**config.mk**
```make
export PLATFORM = ihp-sg13g2
export DESIGN_NAME = ife_block_receiver
export DESIGN_NICKNAME = d
export VERILOG_FILES = /design/src/rtl/ife_pkg.sv /design/src/rtl/ife_block_fifo.sv /design/src/rtl/ife_block_receiver.sv
export SDC_FILE = /design/constraint.sdc
export NUM_CORES = 1
export LEC_CHECK = 0
export BUFFER_PORTS_ARGS = -buffer_cell sg13g2_buf_2
export CAP_MARGIN = 10
export CORE_MARGIN = 20
export CORE_UTILIZATION = 62
export DETAILED_ROUTE_END_ITERATION = 7
export GPL_TIMING_DRIVEN = 0
export PLACE_DENSITY = 0.95
export SLEW_MARGIN = 20
export SYNTH_ARGS = -nofsm -noshare
export SYNTH_HDL_FRONTEND = slang
export SYNTH_HIERARCHICAL = 1
export SYNTH_SLANG_ARGS = --single-unit
```
**constraint.sdc**
```tcl
create_clock -name clk -period 3.71 [get_ports clk]
set_input_delay 0.371 -clock clk [delete_from_list [all_inputs] [get_ports clk]]
set_output_delay 0.371 -clock clk [all_outputs]
set_load 0.1 [all_outputs]
```
**src/rtl/ife_pkg.sv**
```systemverilog
// ife_pkg: shared constants, block record and receiver state encoding for
// the IFE block-dispatch receiver.
package ife_pkg;

    localparam int          ID_W            = 8;
    localparam int          INSTR_PER_BLOCK = 4;
    localparam logic [31:0] NOP_INSN        = 32'h0000_0013;  // addi x0,x0,0

    // One dispatched block: its ID plus the packed instruction words,
    // element 0 in the least significant 32 bits (issued first).
    typedef struct packed {
        logic [ID_W-1:0]                   id;
        logic [INSTR_PER_BLOCK-1:0][31:0]  data;
    } ife_block_t;

    typedef enum logic [1:0] {
        IDLE   = 2'd0,
        ISSUE  = 2'd1,
        DRAIN  = 2'd2,
        COMMIT = 2'd3
    } rx_state_e;

endpackage

```
**src/rtl/ife_block_fifo.sv**
```systemverilog
// ife_block_fifo: DEPTH-entry block store. Pointers carry one extra wrap bit
// so full and empty are told apart without a separate occupancy counter.
module ife_block_fifo
    import ife_pkg::*;
#(
    parameter int DEPTH = 2
) (
    input  logic                    clk,
    input  logic                    rst,
    input  logic                    push_i,
    input  ife_block_t              wdata_i,
    input  logic                    pop_i,
    output ife_block_t              head_o,
    output logic                    full_o,
    output logic                    empty_o,
    output logic [$clog2(DEPTH):0]  count_o
);
    localparam int PW = $clog2(DEPTH);

    ife_block_t  mem_q [DEPTH];
    logic [PW:0] wr_ptr_q;
    logic [PW:0] rd_ptr_q;

    // Pointer advance; the caller only pushes when not full and pops when not empty.
    always_ff @(posedge clk or posedge rst) begin
        if (rst) begin
            wr_ptr_q <= '0;
            rd_ptr_q <= '0;
        end else begin
            if (push_i) wr_ptr_q <= wr_ptr_q + (PW+1)'(1);
            if (pop_i)  rd_ptr_q <= rd_ptr_q + (PW+1)'(1);
        end
    end

    // Block storage; contents are meaningless while the slot is empty, so no reset.
    always_ff @(posedge clk) begin
        if (push_i) mem_q[wr_ptr_q[PW-1:0]] <= wdata_i;
    end

    assign head_o  = mem_q[rd_ptr_q[PW-1:0]];
    assign empty_o = (wr_ptr_q == rd_ptr_q);
    assign full_o  = (wr_ptr_q[PW] != rd_ptr_q[PW]) &&
                     (wr_ptr_q[PW-1:0] == rd_ptr_q[PW-1:0]);
    assign count_o = wr_ptr_q - rd_ptr_q;

endmodule

```
**src/rtl/ife_block_receiver.sv**
```systemverilog
// ife_block_receiver: core-side responder for IFE block dispatch. Buffers
// blocks, issues the head block one instruction at a time, counts retirements
// and holds commit_ready until the IFE acknowledges.
// Optional build macro IFE_RX_SKIP_NOP_EN: NOP words are retired internally
// instead of being offered to the core.
//
// Handshake: an instruction transfers on a rising edge where instr_valid and
// instr_ready are both high; while instr_valid is high and instr_ready low,
// instr_data/instr_idx/instr_block_id hold their values. A commit transfers
// on a rising edge where commit_ready and commit_ack are both high.
module ife_block_receiver
    import ife_pkg::*;
#(
    parameter int DEPTH = 2
) (
    input  logic                         clk,
    input  logic                         rst,
    input  logic                         block_valid,
    input  logic [ID_W-1:0]              block_id,
    input  logic [INSTR_PER_BLOCK*32-1:0] block_data_in,
    output logic                         busy,
    output logic                         instr_valid,
    output logic [31:0]                  instr_data,
    output logic [1:0]                   instr_idx,
    output logic [ID_W-1:0]              instr_block_id,
    input  logic                         instr_ready,
    input  logic                         retire_valid,
    output logic                         commit_ready,
    output logic [ID_W-1:0]              commit_block_id,
    input  logic                         commit_ack,
    output logic                         err_overflow,
    output logic                         err_retire,
    output rx_state_e                    dbg_state
);
    localparam int PW = $clog2(DEPTH);

    rx_state_e   state_q, state_d;
    logic [1:0]  idx_q, idx_d;
    logic [2:0]  issued_q, issued_d;
    logic [2:0]  retired_q, retired_d;
    logic        err_overflow_q, err_overflow_d;
    logic        err_retire_q, err_retire_d;

    ife_block_t  push_blk;
    ife_block_t  head;
    logic        fifo_push;
    logic        fifo_pop;
    logic        fifo_full;
    logic        fifo_empty;
    logic [PW:0] fifo_count;

    logic [31:0] head_word;
    logic        last_idx;
    logic        retire_ok;
    logic        offer;
    logic        advance;

    assign push_blk.id   = block_id;
    assign push_blk.data = block_data_in;
    // Full is decided from registered pointers, so a same-cycle pop never frees a slot.
    assign fifo_push     = block_valid && !fifo_full;

    ife_block_fifo #(.DEPTH(DEPTH)) u_fifo (
        .clk     (clk),
        .rst     (rst),
        .push_i  (fifo_push),
        .wdata_i (push_blk),
        .pop_i   (fifo_pop),
        .head_o  (head),
        .full_o  (fifo_full),
        .empty_o (fifo_empty),
        .count_o (fifo_count)
    );

    assign busy         = fifo_full;
    assign err_overflow = err_overflow_q;
    assign err_retire   = err_retire_q;
    assign dbg_state    = state_q;
    assign head_word    = head.data[idx_q];
    assign last_idx     = (idx_q == 2'(INSTR_PER_BLOCK-1));

    // State, counters and sticky error flags.
    always_ff @(posedge clk or posedge rst) begin
        if (rst) begin
            state_q        <= IDLE;
            idx_q          <= '0;
            issued_q       <= '0;
            retired_q      <= '0;
            err_overflow_q <= 1'b0;
            err_retire_q   <= 1'b0;
        end else begin
            state_q        <= state_d;
            idx_q          <= idx_d;
            issued_q       <= issued_d;
            retired_q      <= retired_d;
            err_overflow_q <= err_overflow_d;
            err_retire_q   <= err_retire_d;
        end
    end

    // Next state, counter updates and the instruction/commit outputs.
    always_comb begin
        state_d         = state_q;
        idx_d           = idx_q;
        issued_d        = issued_q;
        retired_d       = retired_q;
        err_overflow_d  = err_overflow_q | (block_valid && fifo_full);
        err_retire_d    = err_retire_q;
        instr_valid     = 1'b0;
        instr_data      = '0;
        instr_idx       = '0;
        instr_block_id  = '0;
        commit_ready    = 1'b0;
        commit_block_id = '0;
        fifo_pop        = 1'b0;
        offer           = 1'b0;
        advance         = 1'b0;

        // Only instructions accepted on earlier edges are outstanding.
        retire_ok = retire_valid && (state_q == ISSUE || state_q == DRAIN) &&
                    (retired_q < issued_q);
        if (retire_valid && !retire_ok) err_retire_d = 1'b1;
        if (retire_ok)                  retired_d    = retired_q + 3'd1;

        case (state_q)
            IDLE: begin
                if (!fifo_empty) begin
                    state_d   = ISSUE;
                    idx_d     = '0;
                    issued_d  = '0;
                    retired_d = '0;
                end
            end
            ISSUE: begin
`ifdef IFE_RX_SKIP_NOP_EN
                if (head_word == NOP_INSN) begin
                    advance   = 1'b1;
                    retired_d = retired_d + 3'd1;
                end else begin
                    offer = 1'b1;
                end
`else
                offer = 1'b1;
`endif
                if (offer) begin
                    instr_valid    = 1'b1;
                    instr_data     = head_word;
                    instr_idx      = idx_q;
                    instr_block_id = head.id;
                    advance        = instr_ready;
                end
                if (advance) begin
                    issued_d = issued_q + 3'd1;
                    idx_d    = idx_q + 2'd1;
                    if (last_idx) begin
                        state_d = (retired_d == 3'(INSTR_PER_BLOCK)) ? COMMIT : DRAIN;
                    end
                end
            end
            DRAIN: begin
                if (retired_d == 3'(INSTR_PER_BLOCK)) state_d = COMMIT;
            end
            COMMIT: begin
                commit_ready    = 1'b1;
                commit_block_id = head.id;
                if (commit_ack) begin
                    fifo_pop  = 1'b1;
                    idx_d     = '0;
                    issued_d  = '0;
                    retired_d = '0;
                    state_d   = (fifo_count > (PW+1)'(1)) ? ISSUE : IDLE;
                end
            end
            default: state_d = IDLE;
        endcase
    end

endmodule

```
**ihp-sg13g2_excerpts/config.mk**
```make
# Excerpt of ihp-sg13g2/config.mk
# A value set with ?= is a default, which the design's own settings replace.
export DONT_USE_CELLS += \
sg13g2_lgcp_1 \
sg13g2_sighold \
sg13g2_slgcp_1 \
sg13g2_dfrbp_2
export IO_PLACER_V ?= Metal2
export IO_PLACER_H ?= Metal3
export MIN_ROUTING_LAYER    ?= Metal2
export MAX_ROUTING_LAYER    ?= Metal5
```
**ihp-sg13g2_excerpts/tech.lef**
```lef
# Excerpt of ihp-sg13g2/lef/sg13g2_tech.lef
LAYER Metal1
  TYPE ROUTING ;
  DIRECTION HORIZONTAL ;
  PITCH 0.42 ;
  WIDTH 0.16 ;
END Metal1
LAYER Metal2
  TYPE ROUTING ;
  DIRECTION VERTICAL ;
  PITCH 0.48 ;
  WIDTH 0.20 ;
END Metal2
LAYER Metal3
  TYPE ROUTING ;
  DIRECTION HORIZONTAL ;
  PITCH 0.42 ;
  WIDTH 0.20 ;
END Metal3
LAYER Metal4
  TYPE ROUTING ;
  DIRECTION VERTICAL ;
  PITCH 0.48 ;
  WIDTH 0.20 ;
END Metal4
LAYER Metal5
  TYPE ROUTING ;
  DIRECTION HORIZONTAL ;
  PITCH 0.42 ;
  WIDTH 0.20 ;
END Metal5
# Excerpt of ihp-sg13g2/lef/sg13g2_stdcell.lef
SITE CoreSite
  CLASS CORE ;
  SIZE 0.48 BY 3.78 ;
END CoreSite
```
**ihp-sg13g2_excerpts/setRC.tcl**
```tcl
# Excerpt of ihp-sg13g2/setRC.tcl
# Resistance in kohm and capacitance in pF, per um of wire. Final timing uses extracted values instead.
set_layer_rc -layer Metal2 -resistance 2.53519E-03 -capacitance 1.69121E-04
set_layer_rc -layer Metal3 -resistance 1.54329E-03 -capacitance 1.82832E-04
set_layer_rc -layer Metal4 -resistance 6.31424E-04 -capacitance 1.66454E-04
set_layer_rc -layer Metal5 -resistance 6.84051E-04 -capacitance 8.57431E-05
set_wire_rc -signal -resistance 2.07259E-03 -capacitance 1.73072E-04
set_wire_rc -clock -resistance 2.48603E-03 -capacitance 1.44812E-04
```
**ihp-sg13g2_excerpts/cells.lib**
```liberty
/* Excerpt of the cell library that the flow read, with its values unchanged. Cells: for some kinds
   of gate, the type with the most total area after synthesis. Some cells of the worst setup path
   after layout are included. Some of that path's arcs have their delay table, with only the index
   points near the path's slews and loads. Of an arc's conditions, only those that set its delay on
   the path are kept. The other tables are samples, cut to their first index points. Other cells,
   attributes and tables are omitted. */
/* ihp-sg13g2/lib/sg13g2_stdcell_typ_1p20V_25C.lib */
library (sg13g2_stdcell_typ_1p20V_25C) {
  delay_model : table_lookup;
  capacitive_load_unit (1,pf);
  leakage_power_unit : "1pW";
  time_unit : "1ns";
  voltage_unit : "1V";
  nom_temperature : 25;
  nom_voltage : 1.2;
  operating_conditions (sg13g2_stdcell_typ_1p20V_25C) {
    process : 1;
    temperature : 25;
    voltage : 1.2;
  }
  lu_table_template (TIMING_DELAY_7x7ds1) {
    variable_1 : input_net_transition;
    variable_2 : total_output_net_capacitance;
  }
  power_lut_template (passive_POWER_7x1ds1) {
    variable_1 : input_transition_time;
  }
  cell (sg13g2_and2_1) {
    area : 9.072;
    cell_leakage_power : 137.61;
    pin (X) {
      direction : "output";
      function : "(A*B)";
      max_capacitance : 0.3;
    }
    pin (A) {
      direction : "input";
      capacitance : 0.00254256;
    }
    pin (B) {
      direction : "input";
      capacitance : 0.00253612;
    }
  }
  cell (sg13g2_buf_16) {
    area : 45.36;
    pin (X) {
      direction : "output";
      function : "A";
      max_capacitance : 4.8;
      timing () {
        related_pin : "A";
        timing_sense : positive_unate;
        timing_type : combinational;
        cell_rise (TIMING_DELAY_7x7ds1) {
          index_1 ("0.3294, 0.6408");
          index_2 ("0.001, 0.3744");
          values ( \
            "0.153532, 0.234971", \
            "0.20233, 0.294003" \
          );
        }
      }
    }
    pin (A) {
      direction : "input";
      capacitance : 0.0170499;
    }
  }
  cell (sg13g2_buf_8) {
    area : 23.5872;
    cell_leakage_power : 692.69;
    pin (X) {
      direction : "output";
      function : "A";
      max_capacitance : 2.4;
    }
    pin (A) {
      direction : "input";
      capacitance : 0.00856578;
    }
  }
  cell (sg13g2_dfrbpq_1) {
    area : 48.9888;
    cell_leakage_power : 510.516;
    pin (Q) {
      direction : "output";
      function : "IQ";
      max_capacitance : 0.3;
    }
    pin (CLK) {
      direction : "input";
      capacitance : 0.00276968;
      internal_power () {
        rise_power (passive_POWER_7x1ds1) {
          index_1 ("0.0186, 0.0966, 0.174");
          values ( \
            "0.0110468, 0.0106605, 0.0106869" \
          );
        }
      }
    }
    pin (D) {
      direction : "input";
      capacitance : 0.00141962;
    }
    pin (RESET_B) {
      direction : "input";
      capacitance : 0.00508666;
    }
    ff (IQ,IQN) {
      clear : "RESET_B'";
      clocked_on : "CLK";
      next_state : "D";
    }
  }
  cell (sg13g2_mux2_1) {
    area : 18.144;
    cell_leakage_power : 246.339;
    pin (X) {
      direction : "output";
      function : "(!S*A0)+(S*A1)";
      max_capacitance : 0.3;
      timing () {
        related_pin : "S";
        timing_sense : negative_unate;
        timing_type : combinational;
        when : "(A0 * !A1)";
        cell_fall (TIMING_DELAY_7x7ds1) {
          index_1 ("0.0966, 0.174, 0.3294, 0.6408");
          index_2 ("0.001, 0.0234, 0.039");
          values ( \
            "0.171992, 0.237997, 0.274246", \
            "0.193266, 0.259153, 0.295551", \
            "0.223782, 0.289763, 0.326061", \
            "0.268417, 0.334422, 0.370815" \
          );
        }
      }
    }
    pin (A0) {
      direction : "input";
      capacitance : 0.00278055;
    }
    pin (A1) {
      direction : "input";
      capacitance : 0.00288461;
    }
    pin (S) {
      direction : "input";
      capacitance : 0.00505031;
    }
  }
  cell (sg13g2_nor2b_1) {
    area : 9.072;
    pin (Y) {
      direction : "output";
      function : "!(A+!B_N)";
      max_capacitance : 0.3;
      timing () {
        related_pin : "A";
        timing_sense : negative_unate;
        timing_type : combinational;
        cell_rise (TIMING_DELAY_7x7ds1) {
          index_1 ("0.0186, 0.0966");
          index_2 ("0.001, 0.0234, 0.039");
          values ( \
            "0.035322, 0.168088, 0.258256", \
            "0.0582541, 0.20336, 0.293643" \
          );
        }
      }
    }
    pin (A) {
      direction : "input";
      capacitance : 0.00292348;
    }
    pin (B_N) {
      direction : "input";
      capacitance : 0.00226593;
    }
  }
  cell (sg13g2_o21ai_1) {
    area : 9.072;
    cell_leakage_power : 126.64;
    pin (Y) {
      direction : "output";
      function : "!((A1+A2)*B1)";
      max_capacitance : 0.3;
    }
    pin (A1) {
      direction : "input";
      capacitance : 0.00337155;
    }
    pin (A2) {
      direction : "input";
      capacitance : 0.0033406;
    }
    pin (B1) {
      direction : "input";
      capacitance : 0.00320963;
    }
  }
  cell (sg13g2_xor2_1) {
    area : 14.5152;
    pin (X) {
      direction : "output";
      function : "(A^B)";
      max_capacitance : 0.3;
      timing () {
        related_pin : "A";
        timing_sense : positive_unate;
        timing_type : combinational;
        when : "!B";
        cell_rise (TIMING_DELAY_7x7ds1) {
          index_1 ("0.174, 0.3294, 0.6408");
          index_2 ("0.001, 0.0234");
          values ( \
            "0.133612, 0.266107", \
            "0.170334, 0.302101", \
            "0.222817, 0.356297" \
          );
        }
      }
    }
    pin (A) {
      direction : "input";
      capacitance : 0.00574527;
    }
    pin (B) {
      direction : "input";
      capacitance : 0.00513561;
    }
  }
}
```
After elaboration in Yosys (flattened, before gate mapping):

Memories as Yosys holds them, arrays and structs flattened.
Cells that the tools add are included.

* eq/ne operators: 13
* magnitude comparators: 3
* reduce and logical (&&, ||, !) cells: 13
* mux-type cells: 32
* bitwise logic cells: 1
* add/subtract/negate cells: 6

Operators with widths (number)
* $bmux 32 s2: 1
* $mux 32: 2
* $mux 2: 9
* $mux 3: 6
* $mux 8: 2
* $pmux 3 s3: 1
* $mux 1: 8
* $ne 2x2->1 const B: 4
* $pmux 2 s4: 1
* $add 2x1->2 const B: 3
* $add 3x1->3 const B: 2
* $eq 2x2->1 const B: 3
* $logic_and 1x1->1: 6
* $pmux 2 s3: 1
* $pmux 3 s2: 1
* $reduce_and 5->1: 1
* $reduce_and 4->1: 1
* $eq 3x3->1 const B: 1
* $lt 2x3->1 const B: 1
* $lt 3x3->1: 1
* $reduce_bool 3->1: 1
* $eq 2x1->1 const B: 1
* $eq 2x2->1: 1
* $gt 2x1->1 const B: 1
* other kinds (8): 9

* bits in writable memories: 272
* output and inout bits: 57
* flip-flop bits (word level): 16
* logic and storage cells: 77
* memories: 1
* bits of input ports: 142

Memory list
* u_fifo.mem_q: words 2, bits a word 136, read ports 1, clocked after Yosys merged registers in 0, wr ports 1, line ife_block_fifo.sv:20 `ife_block_t mem_q [DEPTH];`

Longest topological paths before layout:

* depth in word-level cells: 10
* gate-level depth with buffers: 10
* mapped depth without buffers: 7

Cells and area by module:

The synthesis kept the hierarchy.

Modules (own cells, without submodules)
* ife_block_fifo: area each 22157.5 um^2, seq. area each 13520.9 um^2, instances 1, cells an instance 747
* ife_block_receiver: area each 3017.3 um^2, seq. area each 587.9 um^2, instances 1, cells an instance 176

Worst setup path before layout:

OpenSTA, ideal clock, no wires.

* path kind: register to output
* start: reg state_q[0], in the netlist dbg_state[0]
* end: out instr_data[22]
* cell stages (with the launch flop): 6
* setup slack: 1598 ps
* buffers on the path: 2
* arrival time: 1741 ps
* required time: 3339 ps
* path through: dfrbpq_1 buf_8 nand2b_1 inv_1 buf_1 and2_1

* longest elaborated chain between the ends: 2

RTL lines
* start, declared: line ife_block_receiver.sv:37 `rx_state_e state_q, state_d;`
* start signal, assigned: line ife_block_receiver.sv:92 `state_q <= state_d;`
* $eq 2x1->1: line ife_block_receiver.sv:125 `case (state_q)`
* $mux 32: line ife_block_receiver.sv:125
* end, declared: line ife_block_receiver.sv:23 `output logic [31:0] instr_data,`

Every way passes these cells.

Worst setup path in the final report:

* start: reg u_fifo.rd_ptr_q[0]
* end: mem u_fifo/mem_q[0][99] in the netlist's numbering

* longest elaborated chain between the ends: 6

RTL lines
* start, declared: line ife_block_fifo.sv:22 `logic [PW:0] rd_ptr_q;`
* start signal, assigned: line ife_block_fifo.sv:31 `if (pop_i) rd_ptr_q <= rd_ptr_q + (PW+1)'(1);`
* $eq 1x1->1: line ife_block_fifo.sv:43 `(wr_ptr_q[PW-1:0] == rd_ptr_q[PW-1:0]);`
* $logic_and 1x1->1: line ife_block_fifo.sv:42 `assign full_o = (wr_ptr_q[PW] != rd_ptr_q[PW]) &&`
* $logic_not 1->1: line ife_block_receiver.sv:61 `assign fifo_push = block_valid && !fifo_full;`
* $logic_and 1x1->1: line ife_block_receiver.sv:61
* via fifo_push: line ife_block_receiver.sv:46 `logic fifo_push;`
* $mux 1: line ife_block_fifo.sv:37 `if (push_i) mem_q[wr_ptr_q[PW-1:0]] <= wdata_i;`
* $mux 1 (implied by the code): line ife_block_fifo.sv:37
* end, declared: line ife_block_fifo.sv:20

The timed path passes the listed nets, and every way through them passes these cells.

The excerpt's cells in the synthesized netlist:

Cells by type
* dfrbpq_1: number 288, total area 14108.8 um^2
* mux2_1: number 409, total area 7420.9 um^2
* buf_8: number 27, total area 636.9 um^2
* and2_1: number 55, total area 499.0 um^2
* buf_16: number 5, total area 226.8 um^2
* o21ai_1: number 11, total area 99.8 um^2
* xor2_1: number 5, total area 72.6 um^2
* nor2b_1: number 5, total area 45.4 um^2
* other types (21): number 118, total area 2064.8 um^2
* total: number 923, total area 25174.8 um^2

Slew, load and delay along the final worst setup path:

With extracted wires. A load is pins plus wire; the timer also models wire resistance, so a delay can differ from the table's value at that load.

* path kind: register to register
* launch clock arrival: 0.3013 ns

Arcs
* dfrbpq_1: pins CLK to Q, edges rise to rise, input wire delay 0.0000 ns, slew at the input 0.0249 ns, load capacitance 0.0034 pF, cell delay 0.1664 ns
* buf_2: pins A to X, edges rise to rise, input wire delay 0.0000 ns, slew at the input 0.0258 ns, load capacitance 0.0296 pF, cell delay 0.1030 ns
* buf_4: pins A to X, edges rise to rise, input wire delay 0.0003 ns, slew at the input 0.0695 ns, load capacitance 0.0328 pF, cell delay 0.1240 ns
* buf_1: pins A to X, edges rise to rise, input wire delay 0.0001 ns, slew at the input 0.0491 ns, load capacitance 0.0621 pF, cell delay 0.2360 ns
* xor2_1: pins A to X, edges rise to rise, input wire delay 0.0007 ns, slew at the input 0.2569 ns, load capacitance 0.0073 pF, cell delay 0.1903 ns
* nor2_1: pins B to Y, edges rise to fall, input wire delay 0.0000 ns, slew at the input 0.1095 ns, load capacitance 0.0165 pF, cell delay 0.1005 ns
* nor2b_1: pins A to Y, edges fall to rise, input wire delay 0.0001 ns, slew at the input 0.0810 ns, load capacitance 0.0225 pF, cell delay 0.1904 ns
* nor2b_2: pins B_N to Y, edges rise to rise, input wire delay 0.0004 ns, slew at the input 0.2023 ns, load capacitance 0.0121 pF, cell delay 0.1816 ns
* buf_8: pins A to X, edges rise to rise, input wire delay 0.0002 ns, slew at the input 0.0684 ns, load capacitance 0.0422 pF, cell delay 0.0957 ns
* buf_1: pins A to X, edges rise to rise, input wire delay 0.0007 ns, slew at the input 0.0351 ns, load capacitance 0.1254 pF, cell delay 0.4038 ns
* buf_16: pins A to X, edges rise to rise, input wire delay 0.0032 ns, slew at the input 0.5112 ns, load capacitance 0.0368 pF, cell delay 0.1903 ns
* buf_1: pins A to X, edges rise to rise, input wire delay 0.0002 ns, slew at the input 0.0444 ns, load capacitance 0.1324 pF, cell delay 0.4289 ns
* buf_16: pins A to X, edges rise to rise, input wire delay 0.0019 ns, slew at the input 0.5387 ns, load capacitance 0.0276 pF, cell delay 0.1926 ns
* buf_1: pins A to X, edges rise to rise, input wire delay 0.0002 ns, slew at the input 0.0437 ns, load capacitance 0.0700 pF, cell delay 0.2556 ns
* mux2_1: pins S to X, edges rise to fall, input wire delay 0.0006 ns, slew at the input 0.2883 ns, load capacitance 0.0076 pF, cell delay 0.2352 ns

* arrival time: 3.4045 ns
* required time: 3.8902 ns
* setup slack: 0.4857 ns

==> metrics.yaml <==
whs_ns: 0.252
fmax_ghz: 0.310
grt_max_degree: 9
grt_usage_pct: 11.3
overflow: 0
routed_wirelength_um: 50400
power_frac_comb_pct: 37.4
cp.arrival_ns: 3.40
synth_flop_cell: "dfrbpq_1"
core_area_mm2: 0.0395
whs_path_depth: 2
rsz0062_at_grt: "no"
worstSetupPathType: "flip-flop to flip-flop"
cp-start-kind: "flip-flop"
p_per_area_mw_per_mm2: 484
insertion_delay_ns: 0.31
r2r_cells: 14
synth.distinct_cells: 29
io_buffers: 198
layout_commonest_cell: "mux2_1"
wl_metal3_um: 21200
final_antenna_net_count: 0
grt_pass1_vias: 9578
layout_common_cells: "409 x mux2_1, 288 x dfrbpq_1, 272 x tiehi"
cts_hold_buf: 0
die_width_um: 242
status: "complete, no violations"
syn_to_final_growth_pct: 24.8
clockRootBuffer: "buf_8"
via_per_inst: 5.78
placementRows: 52
min_period_over_period_pct: 86.9
start_util_pct: 63.7
ys.warnings.count: 4
ctsResizeCount: 0
cts_tree: "built"
worst_setup_path_end_kind: "flip-flop"
p_int_uw: 11000
diodes: 0
cts.path.max_buffers: 3
finalHoldViolCount: 0
dr.pass1.iters: 4
cts_made_buffers: 45
dr.first_iter.drc_count: 381
cts_setup_buffers: 0
synth_area_mm2: 0.0252
clock_sinks: 288
tightest_slew_ns: 0.539
p_seq_share_pct: 45.4
max_cap_viol_count: 0
power_leakage_uw: 0.794
maxSlewHeadroom_pct: 78.5
antenna_found_initial: 0
p_switching_uw: 4200
avgSynthCellArea_um2: 27.3
drc: 0
pwr-share-clk_pct: 17.3
synth_seq_area_share_pct: 56.0
drv_slew: 0
fin_skew_ns: 0.0112
dp_hpwl_um: 39600
fanout_violations: 0
drive_above_1_share_pct: 20.0
cp_data_required_time_ns: 3.89
syn-instance-count: 923
nNetsFinal: 1642
gp_congestion: 0.551
switching_share_pct: 27.6
ys_ff_latch: 288
die-height_um: 242
grt_first_pass_wirelength_um: 74400
cp_max_fo: 8
cts.clk_slew.worst_paths_ns: 0.02
wirelength_metal2_um: 27800
wire_per_inst_um: 33.5
die_area_mm2: 0.0583
htree_levels: 3
tns_ns: 0
fin_crit_ns: 3.22
setup_viol: 0
hp-class: "input pin to flip-flop"
peakVddDrop_mv: 7.00
tap_cells: 0
io_pins: 199
dr_wl_metal4_um: 1320
num_vias: 8687
worst paths after layout:
check / slack [ns] / to / start
worst min-delay path: 0.25 / err_retire$_DFFE_PP0P_ / retire_valid
worst min register to register: 0.28 / err_retire$_DFFE_PP0P_ / err_retire$_DFFE_PP0P_
worst max register to register: 0.49 / u_fifo/mem_q[0][99]$_DFFE_PP_ / u_fifo/rd_ptr_q[0]$_DFFE_PP0P_
worst max-delay path: 0.49 / u_fifo/mem_q[0][99]$_DFFE_PP_ / u_fifo/rd_ptr_q[0]$_DFFE_PP0P_
min in group asynchronous: 0.35 / u_fifo/wr_ptr_q[0]$_DFFE_PP0P_ / rst
max in group asynchronous: 3.14 / retired_q[0]$_DFF_PP0_ / rst
state kept, by name, summed over array words and instances, names as in the netlist:
signal / count
retired_q: 3
u_fifo/rd_ptr_q: 2
u_fifo/mem_q: 272
err_retire: 1
u_fifo/wr_ptr_q: 2
dbg_state: 2
err_overflow: 1
issued_q: 3
idx_q: 2
cells by family after synthesis:
| group | after synthesis | share of synthesized area [%] |
|---|---|---|
| DFF | 288 | 56.0 |
| buffers and inverters | 70 | 4.91 |
| muxes | 441 | 34.3 |
| xor gates and xnor gates | 10 | 0.577 |
| and+or+nand+nor | 94 | 3.37 |
| AOI/OAI and AO/OA | 19 | 0.757 |
| other | 1 | 0.0288 |
power groups by stage:
stage          logic [uW]  clock network (uW)  registers (uW)
6_report             5680                2620            6890
3_5_place_dp         5620                   0            6910
2_1_floorplan        4490                   0            6720
5_1_grt              5990                2730            7000
3_3_place_gp         5350                   0            6820
4_1_cts              5690                2640            6890
Yosys cell counts, types with 2 or more instances:
cell type,count,area [um^2]
xor2_1,5,72.6
a21oi_1,4,36.3
nor4_1,3,32.7
buf_4,14,203
nor3_1,3,27.2
a21o_1,2,25.4
nor2b_1,5,45.4
o21ai_1,11,99.8
dfrbpq_1,288,14100
nor2_1,7,50.8
buf_8,27,637
and2_1,55,499
inv_1,9,49.0
mux2_1,409,7420
nand3_1,2,18.1
a221oi_1,2,29.0
buf_1,9,65.3
mux4_1,32,1220
nand2_1,6,43.5
nand2b_1,8,72.6
xnor2_1,5,72.6
buf_16,5,227
buf_2,6,54.4
critical path, cell delays in order (launching register included):
cell      delay (ns)
dfrbpq_1        0.17
buf_2           0.10
buf_4           0.12
buf_1           0.24
xor2_1          0.19
nor2_1          0.10
nor2b_1         0.19
nor2b_2         0.18
buf_8           0.10
buf_1           0.40
buf_16          0.19
buf_1           0.43
buf_16          0.19
buf_1           0.26
mux2_1          0.24
cell type report:
class                           count  area, um^2
Multi-Input combinational cell    564        9820
Inverter                            9        49.0
Buffer                             61        1190
Tie cell                          272        1970
Fill cell                        1339        8120
Sequential cell                   288       14100
Timing Repair Buffer              259        2240
Clock buffer                       49        2030
metal layers:
metal	GRT usage (%)	up-vias	share of wire (%)
Metal2	29.1	3984	55
Metal3	17.2	204	42
Metal4	0.383	4	2.6
Metal1	-	4495	-
Metal5	0	-	0.040
per-stage QoR:
step | total power, uW | utilization (%) | cells | area (um^2) | worst slack, ns
CTS | 15200 | 79.4 | 1502 | 31400 | 0.450
floorplan | 11200 | - | 1194 | 27100 | 1.60
global placement | 12200 | 73.2 | 1392 | 28900 | 1.93
finish | 15200 | 79.4 | 1502 | 31400 | 0.486
global route | 15700 | 79.4 | 1502 | 31400 | 0.300
detailed placement | 12500 | 74.3 | 1453 | 29400 | 0.489
Power figures use the tool's default switching activity.
